File: src/rtl/iterative_multiplier_unit_pkg.sv
// Shared definitions for the iterative shift-add multiplier: FSM encoding,
// default operand width and the reserved register index.
package iterative_multiplier_unit_pkg;

  typedef enum logic [1:0] {
    ST_IDLE = 2'd0,
    ST_RUN  = 2'd1,
    ST_DONE = 2'd2
  } state_e;

  localparam int          W_DEFAULT = 32;
  localparam logic [3:0]  R15_IDX   = 4'd15;

endpackage

File: src/rtl/iterative_multiplier_unit_datapath.sv
// Radix-2 shift-add core: W-bit multiplicand, 2W-bit accumulator whose low
// half starts as the multiplier and drains one bit per step.
module shift_add_datapath
  import iterative_multiplier_unit_pkg::*;
#(
  parameter int W = W_DEFAULT
) (
  input  logic           clk,
  input  logic           rst_n,
  input  logic           load,
  input  logic           step,
  input  logic [W-1:0]   mcand_in,
  input  logic [W-1:0]   mplier_in,
  output logic [2*W-1:0] acc_step
);

  logic [W-1:0]   mcand_d, mcand_q;
  logic [2*W-1:0] acc_d, acc_q;
  logic [W:0]     sum;

  // Carry out of the upper-half add becomes the new MSB after the shift.
  always_comb begin
    sum      = {1'b0, acc_q[2*W-1:W]} + (acc_q[0] ? {1'b0, mcand_q} : '0);
    acc_step = {sum, acc_q[W-1:1]};
  end

  always_comb begin
    mcand_d = mcand_q;
    acc_d   = acc_q;
    if (load) begin
      mcand_d = mcand_in;
      acc_d   = {{W{1'b0}}, mplier_in};
    end else if (step) begin
      acc_d   = acc_step;
    end
  end

  always_ff @(posedge clk or negedge rst_n) begin
    if (!rst_n) begin
      mcand_q <= '0;
      acc_q   <= '0;
    end else begin
      mcand_q <= mcand_d;
      acc_q   <= acc_d;
    end
  end

endmodule

File: src/rtl/iterative_multiplier_unit.sv
// Fixed-latency iterative multiplier with register-file writeback: sign
// handling, step counter and FSM here, arithmetic in shift_add_datapath.
module iterative_multiplier_unit
  import iterative_multiplier_unit_pkg::*;
#(
  parameter int W = W_DEFAULT
) (
  input  logic         clk,
  input  logic         reset_asynchronous_n,
  input  logic         inp_start,
  input  logic         inp_flush,
  input  logic         inp_signed,
  input  logic [W-1:0] inp_operand0,
  input  logic [W-1:0] inp_operand1,
  input  logic [3:0]   inp_dest_address,
  output logic         out_busy,
  output logic         out_done,
  output logic [W-1:0] out_result_low,
  output logic [W-1:0] out_result_high,
  output logic [3:0]   out_write_address,
  output logic         out_write_enable,
  output logic         out_error
);

  localparam int CW = $clog2(W);

  state_e         state_d, state_q;
  logic [CW-1:0]  cnt_d, cnt_q;
  logic           neg_d, neg_q;
  logic [3:0]     dest_d, dest_q;
  logic           busy_d, busy_q;
  logic           done_d, done_q;
  logic           we_d, we_q;
  logic           err_d, err_q;
  logic [W-1:0]   res_lo_d, res_lo_q, res_hi_d, res_hi_q;

  logic           dp_load, dp_step;
  logic [W-1:0]   mag0, mag1;
  logic [2*W-1:0] dp_acc_step, product;

  // Magnitudes fit in W unsigned bits, including -2^(W-1).
  always_comb begin
    mag0    = (inp_signed && inp_operand0[W-1]) ? -inp_operand0 : inp_operand0;
    mag1    = (inp_signed && inp_operand1[W-1]) ? -inp_operand1 : inp_operand1;
    product = neg_q ? -dp_acc_step : dp_acc_step;
  end

  shift_add_datapath #(.W(W)) u_dp (
    .clk       (clk),
    .rst_n     (reset_asynchronous_n),
    .load      (dp_load),
    .step      (dp_step),
    .mcand_in  (mag0),
    .mplier_in (mag1),
    .acc_step  (dp_acc_step)
  );

  always_comb begin
    state_d  = state_q;
    cnt_d    = cnt_q;
    neg_d    = neg_q;
    dest_d   = dest_q;
    done_d   = 1'b0;
    we_d     = 1'b0;
    err_d    = 1'b0;
    res_lo_d = res_lo_q;
    res_hi_d = res_hi_q;
    dp_load  = 1'b0;
    dp_step  = 1'b0;
    case (state_q)
      ST_IDLE: begin
        if (inp_start) begin
          state_d = ST_RUN;
          cnt_d   = CW'(W - 1);
          neg_d   = inp_signed & (inp_operand0[W-1] ^ inp_operand1[W-1]);
          dest_d  = inp_dest_address;
          dp_load = 1'b1;
        end
      end
      ST_RUN: begin
        dp_step = 1'b1;
        cnt_d   = cnt_q - 1'b1;
        if (cnt_q == '0) begin
          state_d  = ST_DONE;
          cnt_d    = '0;
          done_d   = 1'b1;
          we_d     = (dest_q != R15_IDX);
          err_d    = (dest_q == R15_IDX);
          res_lo_d = product[W-1:0];
          res_hi_d = product[2*W-1:W];
        end
      end
      default: state_d = ST_IDLE;
    endcase
    // Flush overrides everything, including a start seen in the same cycle.
    if (inp_flush) begin
      state_d  = ST_IDLE;
      done_d   = 1'b0;
      we_d     = 1'b0;
      err_d    = 1'b0;
      res_lo_d = res_lo_q;
      res_hi_d = res_hi_q;
      dp_load  = 1'b0;
      dp_step  = 1'b0;
    end
    busy_d = (state_d != ST_IDLE);
  end

  always_ff @(posedge clk or negedge reset_asynchronous_n) begin
    if (!reset_asynchronous_n) begin
      state_q  <= ST_IDLE;
      cnt_q    <= '0;
      neg_q    <= 1'b0;
      dest_q   <= '0;
      busy_q   <= 1'b0;
      done_q   <= 1'b0;
      we_q     <= 1'b0;
      err_q    <= 1'b0;
      res_lo_q <= '0;
      res_hi_q <= '0;
    end else begin
      state_q  <= state_d;
      cnt_q    <= cnt_d;
      neg_q    <= neg_d;
      dest_q   <= dest_d;
      busy_q   <= busy_d;
      done_q   <= done_d;
      we_q     <= we_d;
      err_q    <= err_d;
      res_lo_q <= res_lo_d;
      res_hi_q <= res_hi_d;
    end
  end

  assign out_busy          = busy_q;
  assign out_done          = done_q;
  assign out_write_enable  = we_q;
  assign out_error         = err_q;
  assign out_write_address = dest_q;
  assign out_result_low    = res_lo_q;
  assign out_result_high   = res_hi_q;

endmodule
File: config.mk
export PLATFORM = ihp-sg13g2
export DESIGN_NAME = iterative_multiplier_unit
export DESIGN_NICKNAME = d
export VERILOG_FILES = /design/src/rtl/iterative_multiplier_unit_pkg.sv /design/src/rtl/iterative_multiplier_unit_datapath.sv /design/src/rtl/iterative_multiplier_unit.sv
export SDC_FILE = /design/constraint.sdc
export NUM_CORES = 1
export LEC_CHECK = 0
export ABC_AREA = 1
export BUFFER_PORTS_ARGS = -buffer_cell sg13g2_buf_2
export CAP_MARGIN = 20
export CORE_MARGIN = 25
export CORE_UTILIZATION = 45
export CTS_BUF_LIST = sg13g2_buf_8 sg13g2_buf_16
export DETAILED_ROUTE_END_ITERATION = 16
export GPL_TIMING_DRIVEN = 0
export PLACE_DENSITY = 0.67
export SYNTH_ARGS = -nofsm -noshare
export SYNTH_HDL_FRONTEND = slang
export SYNTH_HIERARCHICAL = 1
export SYNTH_SLANG_ARGS = --single-unit
File: constraint.sdc
create_clock -name clk -period 2.73 [get_ports clk]
set_clock_uncertainty 0.05 [all_clocks]
set_input_delay 0.4095 -clock clk [delete_from_list [all_inputs] [get_ports clk]]
set_output_delay 0.4095 -clock clk [all_outputs]
set_load 0.02 [all_outputs]
## Word-level counts from Yosys, hierarchy flattened

Cells that the tools add are included.

- Bits in registers: 176
- Bits of input ports: 73
- Output and inout bits: 72
- Logic and storage cells: 61

- Add/sub/neg operators: 5
- Eq/ne operators: 4
- Muxes and demuxes: 27
- Bitwise gates (word level): 3
- Reduce and logical (&&, ||, !) cells: 10

Operators with widths:

| operator | number |
|---|---|
| $mux 64 | 3 |
| $mux 32 | 3 |
| $neg 32->32 | 2 |
| $neg 64->64 | 1 |
| $add 32x33->33 | 1 |
| $mux 1 | 14 |
| $mux 5 | 2 |
| $pmux 5 s2 | 1 |
| $mux 2 | 3 |
| $reduce_bool 2->1 | 3 |
| $logic_not 5->1 | 1 |
| $sub 5x1->5 const B | 1 |
| $eq 4x4->1 const B | 1 |
| $ne 4x4->1 const B | 1 |
| $pmux 2 s2 | 1 |
| $reduce_and 2->1 | 2 |
| $reduce_and 3->1 | 1 |
| $eq 2x1->1 const B | 1 |
| $logic_and 1x1->1 | 2 |
| $logic_not 2->1 | 1 |
| $ne 2x2->1 const B | 1 |
| $and 1x1->1 | 1 |
| $not 1->1 | 1 |
| $xor 1x1->1 | 1 |

## Longest topological paths before layout

Gate-level depths: netlist (run 1).

- Depth in word-level cells: 5
- Depth in mapped cells: 40
- Depth with buffers taken out: 39

## Hierarchy

Netlist (run 1), hierarchy kept.

By module, submodules not included:

| module | times used | cells each | area an instance (µm²) | seq. area each (µm²) |
|---|---|---|---|---|
| iterative_multiplier_unit | 1 | 791 | 10,405.4 | 3,870.1 |
| shift_add_datapath | 1 | 738 | 10,213.2 | 4,702.9 |

## Worst setup path before layout (run 1)

Ideal clock, no wire load.

- Path kind: reg-to-reg
- From: register u_dp.acc_q[0]
- To: register res_hi_q[31] (netlist: out_result_high[31])
- Setup time: 0.120 ns
- Data arrival time: 2.785 ns
- Required time: 2.560 ns
- Setup slack: -0.225 ns
- Stages on the path, launching flop included: 41
- Path buffers: 1
- Clock period less this slack: 2.955 ns
- Cell sequence: dfrbpq_1 > buf_16 > nand2_2 > nor2_2 > nand3_1 > nand2_2 > nand3_1 > nand2_2 > nand3_1 > nand2_2 > nand3_1 > nand2_2 > nand2_1 > nand2_2 > nand2_1 > nand2_2 > nand2_2 > nand2_2 > (+5 left out) > nand2_2 > nand2_2 > nand2_2 > nand3_1 > nand2_2 > xnor2_1 > nor2_1 > nand2_1 > nor2_1 > nand3_1 > nor3_1 > inv_1 > nor3_1 > nand3_1 > nand2_1 > nand2b_1 > nand3_1 > nand2_1

- Cells in the longest elaborated chain, start to end: 4

RTL lines:

| element | RTL line | source |
|---|---|---|
| start, declared | iterative_multiplier_unit_datapath.sv:18 | `logic [2*W-1:0] acc_d, acc_q;` |
| start signal, assigned | iterative_multiplier_unit_datapath.sv:41 | `acc_q <= '0;` |
| start signal, assigned | iterative_multiplier_unit_datapath.sv:44 | `acc_q <= acc_d;` |
| $mux 32 | iterative_multiplier_unit_datapath.sv:23 | `sum = {1'b0, acc_q[2*W-1:W]} + (acc_q[0] ? {1'b0, mcand_q} : '0);` |
| $add 32x33->33 | iterative_multiplier_unit_datapath.sv:23 |  |
| net dp_acc_step[55] | iterative_multiplier_unit.sv:39 | `logic [2*W-1:0] dp_acc_step, product;` |
| $neg 64->64 | iterative_multiplier_unit.sv:45 | `product = neg_q ? -dp_acc_step : dp_acc_step;` |
| $mux 64 | iterative_multiplier_unit.sv:45 |  |
| end signal, assigned | iterative_multiplier_unit.sv:131 | `res_hi_q <= res_hi_d;` |
| end, declared | iterative_multiplier_unit.sv:35 | `logic [W-1:0] res_lo_d, res_lo_q, res_hi_d, res_hi_q;` |

The timed path passes the listed nets, and every way through them passes these cells.
A chain may end at the register's enable or synchronous reset.

## Final worst setup path (run 1)

- From: register u_dp.acc_q[0]
- To: register res_hi_q[27] (netlist: out_result_high[27])

The elaborated chain is that of the path after synthesis.

==> flow_summary.rst, run 1 <==
.. list-table::
   :header-rows: 1

   * - Metric
     - Value
   * - Die Y-Extent
     - 264.1 um
   * - Area growth, synth to finish
     - 25.40%
   * - Power per cell area
     - 405.0 nW/um^2
   * - Worst Path Required
     - 2950 ps
   * - Slowest stage delay, CP
     - 240 ps
   * - Fill cell instance count of the final layout
     - 2500
   * - Quantity of I/O buffers inserted on ports
     - 144
   * - Most common cell after layout, fill and taps aside
     - sg13g2_buf_1
   * - Final critical-path share of the clock period
     - 1.240
   * - Register-to-register path setup slack
     - -650 ps
   * - Maximum number of pins on one net before global-route repair
     - 17
   * - WL final
     - 51630 um
   * - Antenna violations before repair
     - 0
   * - Cell family with the largest share of critical-path delay
     - simple AND/OR/NAND/NOR gates
   * - Max-fanout violation count
     - 1
   * - Diode count
     - 0
   * - Number of nets at the end of the flow
     - 2049
   * - Number of synthesized register bits
     - 175
   * - Worst hold-check slack
     - 133.6 ps
   * - Element type at the critical path end
     - flop
   * - Highest-count cells in the layout ignoring fill and taps
     - sg13g2_buf_1 (300), sg13g2_nand2_1 (266), sg13g2_inv_1 (183)
   * - Achievable frequency
     - 0.2955 GHz
   * - Clock Latency Late Sink
     - 390 ps
   * - Clock Tree Buf Depth
     - 3
   * - CTS Buf Count
     - 49
   * - Grt ovf
     - 0
   * - DRC marker count from the first detailed-route iteration
     - 745
   * - Critical-path top delay cell
     - sg13g2_dfrbpq_2
   * - First-pass GRT wire length
     - 78960 um
   * - Sequential-to-total area share from yosys stat
     - 0.4158
   * - Number of buffers inserted by hold repair at cts
     - 0
   * - Most frequent cell on the critical path
     - sg13g2_nand2_2
   * - Cells after synthesis
     - 1529
   * - Post-synth net total
     - 1602
   * - Clock slew at the register clock pins of the worst setup and hold paths
     - 30 ps
   * - Portion of synthesized cell area occupied by the leading cell type
     - 0.4158
   * - Pins over their slew limit
     - 0
   * - Hold violation total from the final report
     - 0
   * - Non-filler cells in the finished layout
     - 1989
   * - Status
     - complete, but fails checks
   * - Proportion of layout cells with a drive suffix above 1
     - 0.1895
   * - Die area
     - 69730 sq um
   * - Worst-case headroom to the max-slew limit
     - 0.8519
   * - Cell type with the largest total area after synthesis
     - sg13g2_dfrbpq_1
   * - RSZ-0062 raised after global routing
     - yes
   * - Sinks on the clock net
     - 175
   * - Distinct cell type count after synthesis
     - 32
   * - CTS root buf
     - sg13g2_buf_8
   * - CTS tree
     - built
   * - Netlist area before placement
     - 20620 sq um
   * - Number of core rows
     - 56
   * - Final critical path time including I/O delays and setup
     - 3384 ps
   * - Footprint of the flip-flops and latches
     - 8578 sq um
   * - Final worst-path setup slack
     - -654.2 ps
   * - Static leakage
     - 1372 nW
   * - Yosys warns
     - 4
   * - Violated checks
     - fanout limit, setup timing
   * - DP HPWL
     - 39160 um
   * - Hold Path Class
     - in -> reg
   * - Residual DRC count
     - 0
   * - Die boundary width
     - 264.1 um
   * - Initial Utilization
     - 0.4560
   * - Biggest area contributors in the synthesized netlist
     - sg13g2_dfrbpq_1 (42%), sg13g2_nand2_1 (10%), sg13g2_xnor2_1 (7.6%), sg13g2_nor2_1 (5.5%), sg13g2_o21ai_1 (4.8%)
   * - Worst setup path class
     - reg -> reg
   * - Via count of the first global-routing pass
     - 11706
   * - Count of buffering cells on the critical path with inverters included
     - 5
   * - CP startpoint kind
     - flop
   * - Total setup violations reported at the end of the flow
     - 24
   * - Routed WL per cell
     - 25.96 um
   * - Multi-input logic area
     - 10470 sq um
   * - Worst endpoint data arrival time
     - 3610 ps
   * - Pre-Repair DR Iteration Count
     - 5
   * - Vias per Instance
     - 5.783
   * - Vias after detailed routing
     - 11503
   * - Flip-flop cell with the highest count after synthesis
     - sg13g2_dfrbpq_1
   * - Total routing resource utilization after global routing
     - 0.09808
   * - Setup slack after placement
     - -843.7 ps
   * - Num tapcells
     - 0
   * - Number of routed nets with antenna violations
     - 0
   * - Highest ir drop seen on vdd
     - 17.32 mV
   * - Core region area
     - 45210 sq um
   * - Weighted congestion reported at the end of routability-driven placement
     - 0.5236
   * - Max-capacitance violation count
     - 0
   * - Largest fanout of any net on the critical path
     - 5
   * - Boundary Pins
     - 145
   * - Sum Neg Setup Slack
     - -7449 ps
   * - Placed cell count
     - 1762
   * - Pin slew with the least headroom to its limit
     - 371.4 ps
   * - Avg Inst Size Synth
     - 13.49 sq um
   * - Level count of the clock H-tree
     - 5
==> worst reg2reg max path, delay by kind of cell, from the launching register on <==
| family | cells | stage delay (ps) |
|---|---|---|
| flops | 1 | 240 |
| compound gates | 1 | 130 |
| buf+inv | 5 | 420 |
| xor+xnor | 1 | 140 |
| simple gates | 32 | 2310 |
==> synth_stat cells (23+ instances only) <==
cell,number
sg13g2_nand2_1,293
sg13g2_dfrbpq_1,175
sg13g2_inv_1,172
sg13g2_nor2_1,155
sg13g2_o21ai_1,110
sg13g2_xnor2_1,108
sg13g2_a21oi_1,105
sg13g2_nand3_1,99
sg13g2_buf_1,75
sg13g2_nand2_2,42
sg13g2_nor3_1,36
sg13g2_xor2_1,26
sg13g2_nand2b_1,23
==> metal layers <==
metal,vias to the layer above,track usage,routed length [um]
Metal4,2,0.005861,2680
Metal2,5234,0.2291,24610
Metal5,-,0,15
Metal3,380,0.1642,24320
Metal1,5887,-,-
==> state kept, by name (all words and copies together) (netlist names) <==
| register | flops |
|---|---|
| u_dp/acc_q | 64 |
| out_result_high | 32 |
| out_result_low | 32 |
| u_dp/mcand_q | 32 |
| cnt_q | 5 |
| out_write_address | 4 |
| neg_q | 1 |
| out_busy | 1 |
| out_done | 1 |
| out_error | 1 |
| out_write_enable | 1 |
| state_q | 1 |
==> area by class of cell <==
type | count | area share
clock inverter | 15 | 0.003158
sequential | 175 | 0.3318
buffer | 91 | 0.03396
multi-input combinational | 1087 | 0.4050
inverter | 175 | 0.03747
timing repair buffer | 397 | 0.1305
clock buffer | 49 | 0.05817
==> final timing paths <==
check	from	endpoint	cells past startpoint
worst max-delay path	u_dp/acc_q[0]	out_result_high[27]	39
worst min-delay path	inp_flush	out_busy	2
worst max register to register	u_dp/acc_q[0]	out_result_high[27]	39
worst min register to register	out_result_high[27]	out_result_high[27]	2
max in group asynchronous	reset_asynchronous_n	u_dp/mcand_q[27]	5
min in group asynchronous	reset_asynchronous_n	u_dp/mcand_q[2]	2
==> report_power, final <==
part | internal (W) | switching (W)
clock | 0.00176 | 0.000865
combinational | 0.00146 | 0.00214
sequential | 0.00407 | 0.000178
total | 0.00729 | 0.00318
==> metrics by stage <==
| stage | utilization | power (W) | instance area, sq um |
|---|---|---|---|
| finish | 0.5719 | 0.01047 | 25860 |
| global route | 0.5719 | 0.01102 | 25860 |
| CTS | 0.5689 | 0.01011 | 25720 |
| detailed placement | 0.5002 | 0.006996 | 22620 |
| global placement | 0.4859 | 0.006898 | 21970 |
| floorplan | - | 0.006208 | 20660 |
==> cell families after synthesis <==
logic type | synth area share
AND/OR/NAND/NOR | 0.2871
multiplexers | 0.01144
flip-flops | 0.4158
buffers and inverters | 0.09143
AO/OA/AOI/OAI | 0.09987
XOR/XNOR | 0.09433
==> repair_timing <==
item,CTS,global route
setup buffers,202,73
setup endpoints to repair,27,52
cloned,0,0
pin swaps,31,59
resized for setup,38,64
endpoints found under the hold margin,0,0
Note: power is estimated with default switching activity, not from simulation.
==> run 2: changes to the inputs <==
--- a/config.mk
+++ b/config.mk
@@ -14,6 +14,7 @@
 export DETAILED_ROUTE_END_ITERATION = 16
 export GPL_TIMING_DRIVEN = 0
 export PLACE_DENSITY = 0.67
+export SKIP_CTS_REPAIR_TIMING = 1
 export SYNTH_ARGS = -nofsm -noshare
 export SYNTH_HDL_FRONTEND = slang
 export SYNTH_HIERARCHICAL = 1
==> flow_summary.rst, run 2 (synthesis results as in run 1) <==
.. list-table::
   :header-rows: 1

   * - Metric
     - Value
   * - Status
     - complete, but fails checks
   * - Violated checks
     - fanout limit, setup timing
   * - Hold Path Class
     - in -> reg
   * - Critical-path top delay cell
     - sg13g2_dfrbpq_1
   * - Sinks on the clock net
     - 175
   * - Area growth, synth to finish
     - 20.44%
   * - Achievable frequency
     - 0.2963 GHz
   * - Worst hold-check slack
     - 141.4 ps
   * - Origin of the critical flop-to-flop path
     - u_dp/mcand_q[1]
   * - Portion of total power attributed to combinational logic
     - 0.312
   * - CTS Buf Count
     - 49
   * - Grt ovf
     - 0
   * - Core region area
     - 45210 sq um
   * - Design area
     - 24830 sq um
   * - Non-filler cells in the finished layout
     - 1887
   * - Fraction of power consumed by sequential logic
     - 0.426
   * - Clock slew at the register clock pins of the worst setup and hold paths
     - 30 ps
   * - Number of core rows
     - 56
   * - Worst Path Required
     - 2930 ps
   * - Fraction of power spent switching nets
     - 0.2941
   * - WL final
     - 48200 um
   * - Switch Pwr
     - 0.002931 W
   * - Placed cell count
     - 1762
   * - Cell family with the largest share of critical-path delay
     - simple AND/OR/NAND/NOR gates
   * - Power per cell area
     - 401.3 nW/um^2
   * - Capture point of the worst reg-to-reg path
     - out_result_high[31]
   * - Antenna violations before repair
     - 0
   * - Vias per Instance
     - 5.737
   * - Slowest stage delay, CP
     - 230 ps
   * - Boundary Pins
     - 145
   * - CP endpoint
     - out_result_high[31]
   * - Most frequent cell on the critical path
     - sg13g2_nand2_2
   * - Launching instance or port of the critical path
     - u_dp/mcand_q[1]
   * - Metal3 wire length
     - 23360 um
   * - Total internal power
     - 0.007033 W
   * - Highest-count cells in the layout ignoring fill and taps
     - sg13g2_nand2_1 (272), sg13g2_buf_1 (218), sg13g2_inv_1 (182)
   * - Quantity of I/O buffers inserted on ports
     - 144
   * - Worst setup path class
     - reg -> reg
   * - Register with the most flip-flops
     - u_dp/acc_q
   * - Diode count
     - 0
   * - Via count of the first global-routing pass
     - 10833
   * - Residual DRC count
     - 0
   * - CTS tree
     - built
   * - Element type at the critical path end
     - flop
   * - Final critical path time including I/O delays and setup
     - 3375 ps
   * - Num tapcells
     - 0
   * - Final critical-path share of the clock period
     - 1.236
   * - Pre-Repair DR Iteration Count
     - 5
   * - Portion of total power attributed to the clock network
     - 0.262
   * - Hold path cells
     - 2
   * - Level count of the clock H-tree
     - 5
   * - Wire length on Metal2
     - 23440 um
   * - Vias after detailed routing
     - 10825
   * - Total setup violations reported at the end of the flow
     - 24
   * - Number of flip-flops in the largest register
     - 64
   * - Worst-case headroom to the max-slew limit
     - 0.8480
   * - Static leakage
     - 1412 nW
   * - CP startpoint kind
     - flop
   * - Proportion of layout cells with a drive suffix above 1
     - 0.1722
   * - Metal4 wire len
     - 1395 um
   * - Worst endpoint data arrival time
     - 3580 ps
   * - Largest fanout of any net on the critical path
     - 4
   * - Most common cell after layout, fill and taps aside
     - sg13g2_nand2_1
   * - Highest ir drop seen on vdd
     - 17.31 mV
   * - Pin slew with the least headroom to its limit
     - 381.2 ps
   * - Clock Latency Late Sink
     - 380 ps
   * - Final worst-path setup slack
     - -645.4 ps
   * - Worst-case reg-to-reg path depth
     - 39
   * - Max-capacitance violation count
     - 0
   * - Max-fanout violation count
     - 1
   * - Die area
     - 69730 sq um
   * - DP HPWL
     - 39160 um
   * - DRC marker count from the first detailed-route iteration
     - 600
   * - Number of nets at the end of the flow
     - 1947
   * - Die boundary width
     - 264.1 um
   * - CTS root buf
     - sg13g2_buf_8
   * - Die Y-Extent
     - 264.1 um
   * - Sum Neg Setup Slack
     - -7126 ps
   * - Total routing resource utilization after global routing
     - 0.08945
   * - RSZ-0062 raised after global routing
     - yes
   * - Setup slack after placement
     - -843.7 ps
   * - Hold violation total from the final report
     - 0
   * - Clock Tree Buf Depth
     - 3
   * - Total placed instance area
     - 22620 sq um
   * - Count of buffering cells on the critical path with inverters included
     - 2
   * - Maximum number of pins on one net before global-route repair
     - 17
   * - Register-to-register path setup slack
     - -650 ps
   * - Initial Utilization
     - 0.4560
   * - Number of cells on the critical path
     - 39
   * - First-pass GRT wire length
     - 72030 um
   * - Routed WL per cell
     - 25.54 um
   * - Number of routed nets with antenna violations
     - 0
   * - Weighted congestion reported at the end of routability-driven placement
     - 0.5236
   * - Pins over their slew limit
     - 0
-- run 2: changes by cell type in the layout (fill, tap and decap cells not counted), moves of 3 or more --
cell | previous run | this run
sg13g2_buf_1 | 300 | 218
sg13g2_buf_2 | 162 | 149
sg13g2_a21oi_1 | 95 | 102
sg13g2_a21oi_2 | 10 | 3
sg13g2_nor3_1 | 26 | 33
sg13g2_nor3_2 | 22 | 15
sg13g2_nand2_1 | 266 | 272
sg13g2_nand2_2 | 69 | 63
sg13g2_nor2_1 | 144 | 149
sg13g2_nor2_2 | 19 | 14
sg13g2_nor2b_1 | 8 | 12
sg13g2_nor2b_2 | 4 | 0
sg13g2_buf_4 | 8 | 5
sg13g2_buf_8 | 48 | 45
-- run 2: routing by layer --
metal,global-route usage,up-vias,part of all wire
Metal5,0,-,0.00012
Metal4,0.0001871,2,0.029
Metal3,0.1585,225,0.48
Metal2,0.2031,4913,0.49
Metal1,-,5685,-
-- run 2: worst min path at each step --
| stage | startpoint | endpoint |
|---|---|---|
| global placement | out_result_high[31] | out_result_high[31] |
| floorplan | u_dp/acc_q[62] | u_dp/acc_q[62] |
| global route | inp_operand0[0] | u_dp/mcand_q[0] |
| finish | inp_flush | out_busy |
| detailed placement | out_result_high[29] | out_result_high[29] |
| CTS | inp_flush | out_busy |
-- run 2: final cells by class --
cell class | count | area, sq um
fillers | 2592 | 20380
inverters | 175 | 981.6
plain buffers | 91 | 878.2
clock inverters | 15 | 81.65
repair buffers | 295 | 2502
flip-flops and latches | 175 | 8577
multi-input cells | 1087 | 10310
clock buffers | 49 | 1504
-- run 2: through the flow --
stage	util	power, W
floorplan	-	0.006208
global placement	0.4859	0.006898
detailed placement	0.5002	0.006996
CTS	0.5353	0.009603
global route	0.5492	0.01046
finish	0.5492	0.009966
-- run 2: power by group through the flow --
stage / Clock [W] / Combinational, W / Sequential, W
finish: 0.00261 / 0.00310 / 0.00425
global route: 0.00274 / 0.00343 / 0.00428
CTS: 0.00262 / 0.00274 / 0.00424
detailed placement: 0 / 0.00273 / 0.00427
global placement: 0 / 0.00262 / 0.00428
floorplan: 0 / 0.00196 / 0.00424
==> run 3: changes to the inputs <==
--- a/config.mk
+++ b/config.mk
@@ -9,11 +9,10 @@
 export BUFFER_PORTS_ARGS = -buffer_cell sg13g2_buf_2
 export CAP_MARGIN = 20
 export CORE_MARGIN = 25
-export CORE_UTILIZATION = 45
+export CORE_UTILIZATION = 25
 export CTS_BUF_LIST = sg13g2_buf_8 sg13g2_buf_16
 export DETAILED_ROUTE_END_ITERATION = 16
 export GPL_TIMING_DRIVEN = 0
-export PLACE_DENSITY = 0.67
 export SKIP_CTS_REPAIR_TIMING = 1
 export SYNTH_ARGS = -nofsm -noshare
 export SYNTH_HDL_FRONTEND = slang
==> flow_summary.rst, run 3 (synthesis results as in run 1) <==
.. list-table::
   :header-rows: 1

   * - Metric
     - Value
   * - Status
     - complete, but fails checks
   * - Violated checks
     - fanout limit, setup timing
   * - Highest-count cells in the layout ignoring fill and taps
     - sg13g2_nand2_1 (275), sg13g2_buf_1 (231), sg13g2_inv_1 (184)
   * - Pins over their slew limit
     - 0
   * - Wire length on Metal2
     - 27540 um
   * - Switch Pwr
     - 0.003148 W
   * - Placed cell count
     - 1759
   * - Die area
     - 113700 sq um
   * - Final worst-path setup slack
     - -688.5 ps
   * - Largest fanout of any net on the critical path
     - 4
   * - Element type at the critical path end
     - flop
   * - Boundary Pins
     - 145
   * - Sum Neg Setup Slack
     - -7559 ps
   * - Maximum number of pins on one net before global-route repair
     - 17
   * - Static leakage
     - 3624 nW
   * - Power per cell area
     - 431.3 nW/um^2
   * - Quantity of I/O buffers inserted on ports
     - 144
   * - Level count of the clock H-tree
     - 5
   * - CTS root buf
     - sg13g2_buf_16
   * - Fraction of power spent switching nets
     - 0.2845
   * - CTS tree
     - built
   * - Clock Latency Late Sink
     - 290 ps
   * - Origin of the critical flop-to-flop path
     - u_dp/mcand_q[1]
   * - Cell family with the largest share of critical-path delay
     - simple AND/OR/NAND/NOR gates
   * - CP startpoint kind
     - flop
   * - Register-to-register path setup slack
     - -690 ps
   * - Highest ir drop seen on vdd
     - 10.07 mV
   * - Max-capacitance violation count
     - 0
   * - Routed WL per cell
     - 29.10 um
   * - CTS Buf Count
     - 49
   * - Hold violation total from the final report
     - 0
   * - Metal4 wire len
     - 3725 um
   * - Total setup violations reported at the end of the flow
     - 23
   * - Die Y-Extent
     - 337.2 um
   * - Weighted congestion reported at the end of routability-driven placement
     - 0.5111
   * - RSZ-0062 raised after global routing
     - yes
   * - Setup slack after placement
     - -869.2 ps
   * - Grt ovf
     - 0
   * - Fraction of power consumed by sequential logic
     - 0.385
   * - Core region area
     - 81240 sq um
   * - Most frequent cell on the critical path
     - sg13g2_nand2_2
   * - Pre-Repair DR Iteration Count
     - 4
   * - Register with the most flip-flops
     - u_dp/acc_q
   * - Final critical path time including I/O delays and setup
     - 3418 ps
   * - Number of flip-flops in the largest register
     - 64
   * - Hold Path Class
     - in -> reg
   * - Worst endpoint data arrival time
     - 3540 ps
   * - Total routing resource utilization after global routing
     - 0.06085
   * - Sinks on the clock net
     - 175
   * - Portion of total power attributed to combinational logic
     - 0.287
   * - Diode count
     - 0
   * - Worst setup path class
     - reg -> reg
   * - Non-filler cells in the finished layout
     - 1902
   * - Total internal power
     - 0.007912 W
   * - Via count of the first global-routing pass
     - 10784
   * - Number of nets at the end of the flow
     - 1962
   * - Metal3 wire length
     - 24080 um
   * - Worst-case reg-to-reg path depth
     - 39
   * - Clock Tree Buf Depth
     - 3
   * - Count of buffering cells on the critical path with inverters included
     - 2
   * - DRC marker count from the first detailed-route iteration
     - 685
   * - First-pass GRT wire length
     - 78080 um
   * - Hold path cells
     - 2
   * - Final critical-path share of the clock period
     - 1.252
   * - Slowest stage delay, CP
     - 240 ps
   * - Overall Power
     - 0.01106 W
   * - Worst Path Required
     - 2850 ps
   * - Proportion of layout cells with a drive suffix above 1
     - 0.1719
   * - Critical-path top delay cell
     - sg13g2_dfrbpq_1
   * - Number of core rows
     - 75
   * - Residual DRC count
     - 0
   * - WL final
     - 55350 um
   * - Clock slew at the register clock pins of the worst setup and hold paths
     - 20 ps
   * - Max-fanout violation count
     - 1
   * - Min-Delay Startpoint
     - inp_flush
   * - Antenna violations before repair
     - 0
   * - Vias after detailed routing
     - 11295
   * - Capture point of the worst reg-to-reg path
     - out_result_high[31]
   * - Worst Hold End
     - out_busy
   * - Most common cell after layout, fill and taps aside
     - sg13g2_nand2_1
   * - Area growth, synth to finish
     - 24.41%
   * - Initial Utilization
     - 0.2538
   * - Num tapcells
     - 0
   * - Number of routed nets with antenna violations
     - 0
   * - Pin slew with the least headroom to its limit
     - 347.8 ps
   * - Vias per Instance
     - 5.938
   * - Achievable frequency
     - 0.2925 GHz
   * - Worst-case headroom to the max-slew limit
     - 0.8613
   * - Portion of total power attributed to the clock network
     - 0.328
   * - Die boundary width
     - 337.2 um
   * - DP HPWL
     - 45310 um
-- run 3: changes by cell type in the layout (fill, tap and decap cells not counted), sizes merged --
cell  previous run  this run
buf            435       450
-- run 3: power by group through the flow --
stage	logic, W	registers (W)	clock network, W
3_5_place_dp	0.00273	0.00428	0
6_report	0.00317	0.00426	0.00363
5_1_grt	0.00347	0.00430	0.00377
4_1_cts	0.00275	0.00426	0.00365
3_3_place_gp	0.00260	0.00428	0
2_1_floorplan	0.00196	0.00424	0
-- run 3: worst max-delay path by stage --
stage	startpoint	endpoint	slack, ps	cells after the start
final	u_dp/mcand_q[1]	out_result_high[31]	-690	39
after global routing	u_dp/acc_q[0]	out_result_high[31]	-900	38
after CTS	u_dp/acc_q[0]	out_result_high[31]	-900	38
after detailed placement	u_dp/acc_q[0]	out_result_high[31]	-870	38
after global placement	u_dp/acc_q[0]	out_result_high[31]	-600	38
after floorplan	u_dp/acc_q[0]	out_result_high[31]	-160	40
-- run 3: layer usage --
| metal | share of wire | up-vias | global-route usage |
|---|---|---|---|
| Metal1 | - | 5732 | - |
| Metal2 | 0.50 | 5121 | 0.1468 |
| Metal3 | 0.44 | 440 | 0.09705 |
| Metal4 | 0.067 | 2 | 0.004770 |
| Metal5 | 0.000054 | - | 0 |
-- run 3: layout make-up --
type	instances	area, sq um
multi-input cells	1087	10330
repair buffers	309	2555
plain buffers	92	923.5
inverters	175	967.1
clock inverters	15	81.65
clock buffers	49	2223
fillers	5415	55590
flip-flops and latches	175	8575
-- run 3: per-stage QoR --
step | hold WS [ps] | util | area (sq um)
final | 229.9 | 0.3158 | 25650
after CTS | 207.2 | 0.3065 | 24900
after global routing | 199.5 | 0.3158 | 25650
after floorplan | 220.3 | - | 20660
after global placement | 232.8 | 0.2704 | 21970
after detailed placement | 232.7 | 0.2781 | 22590
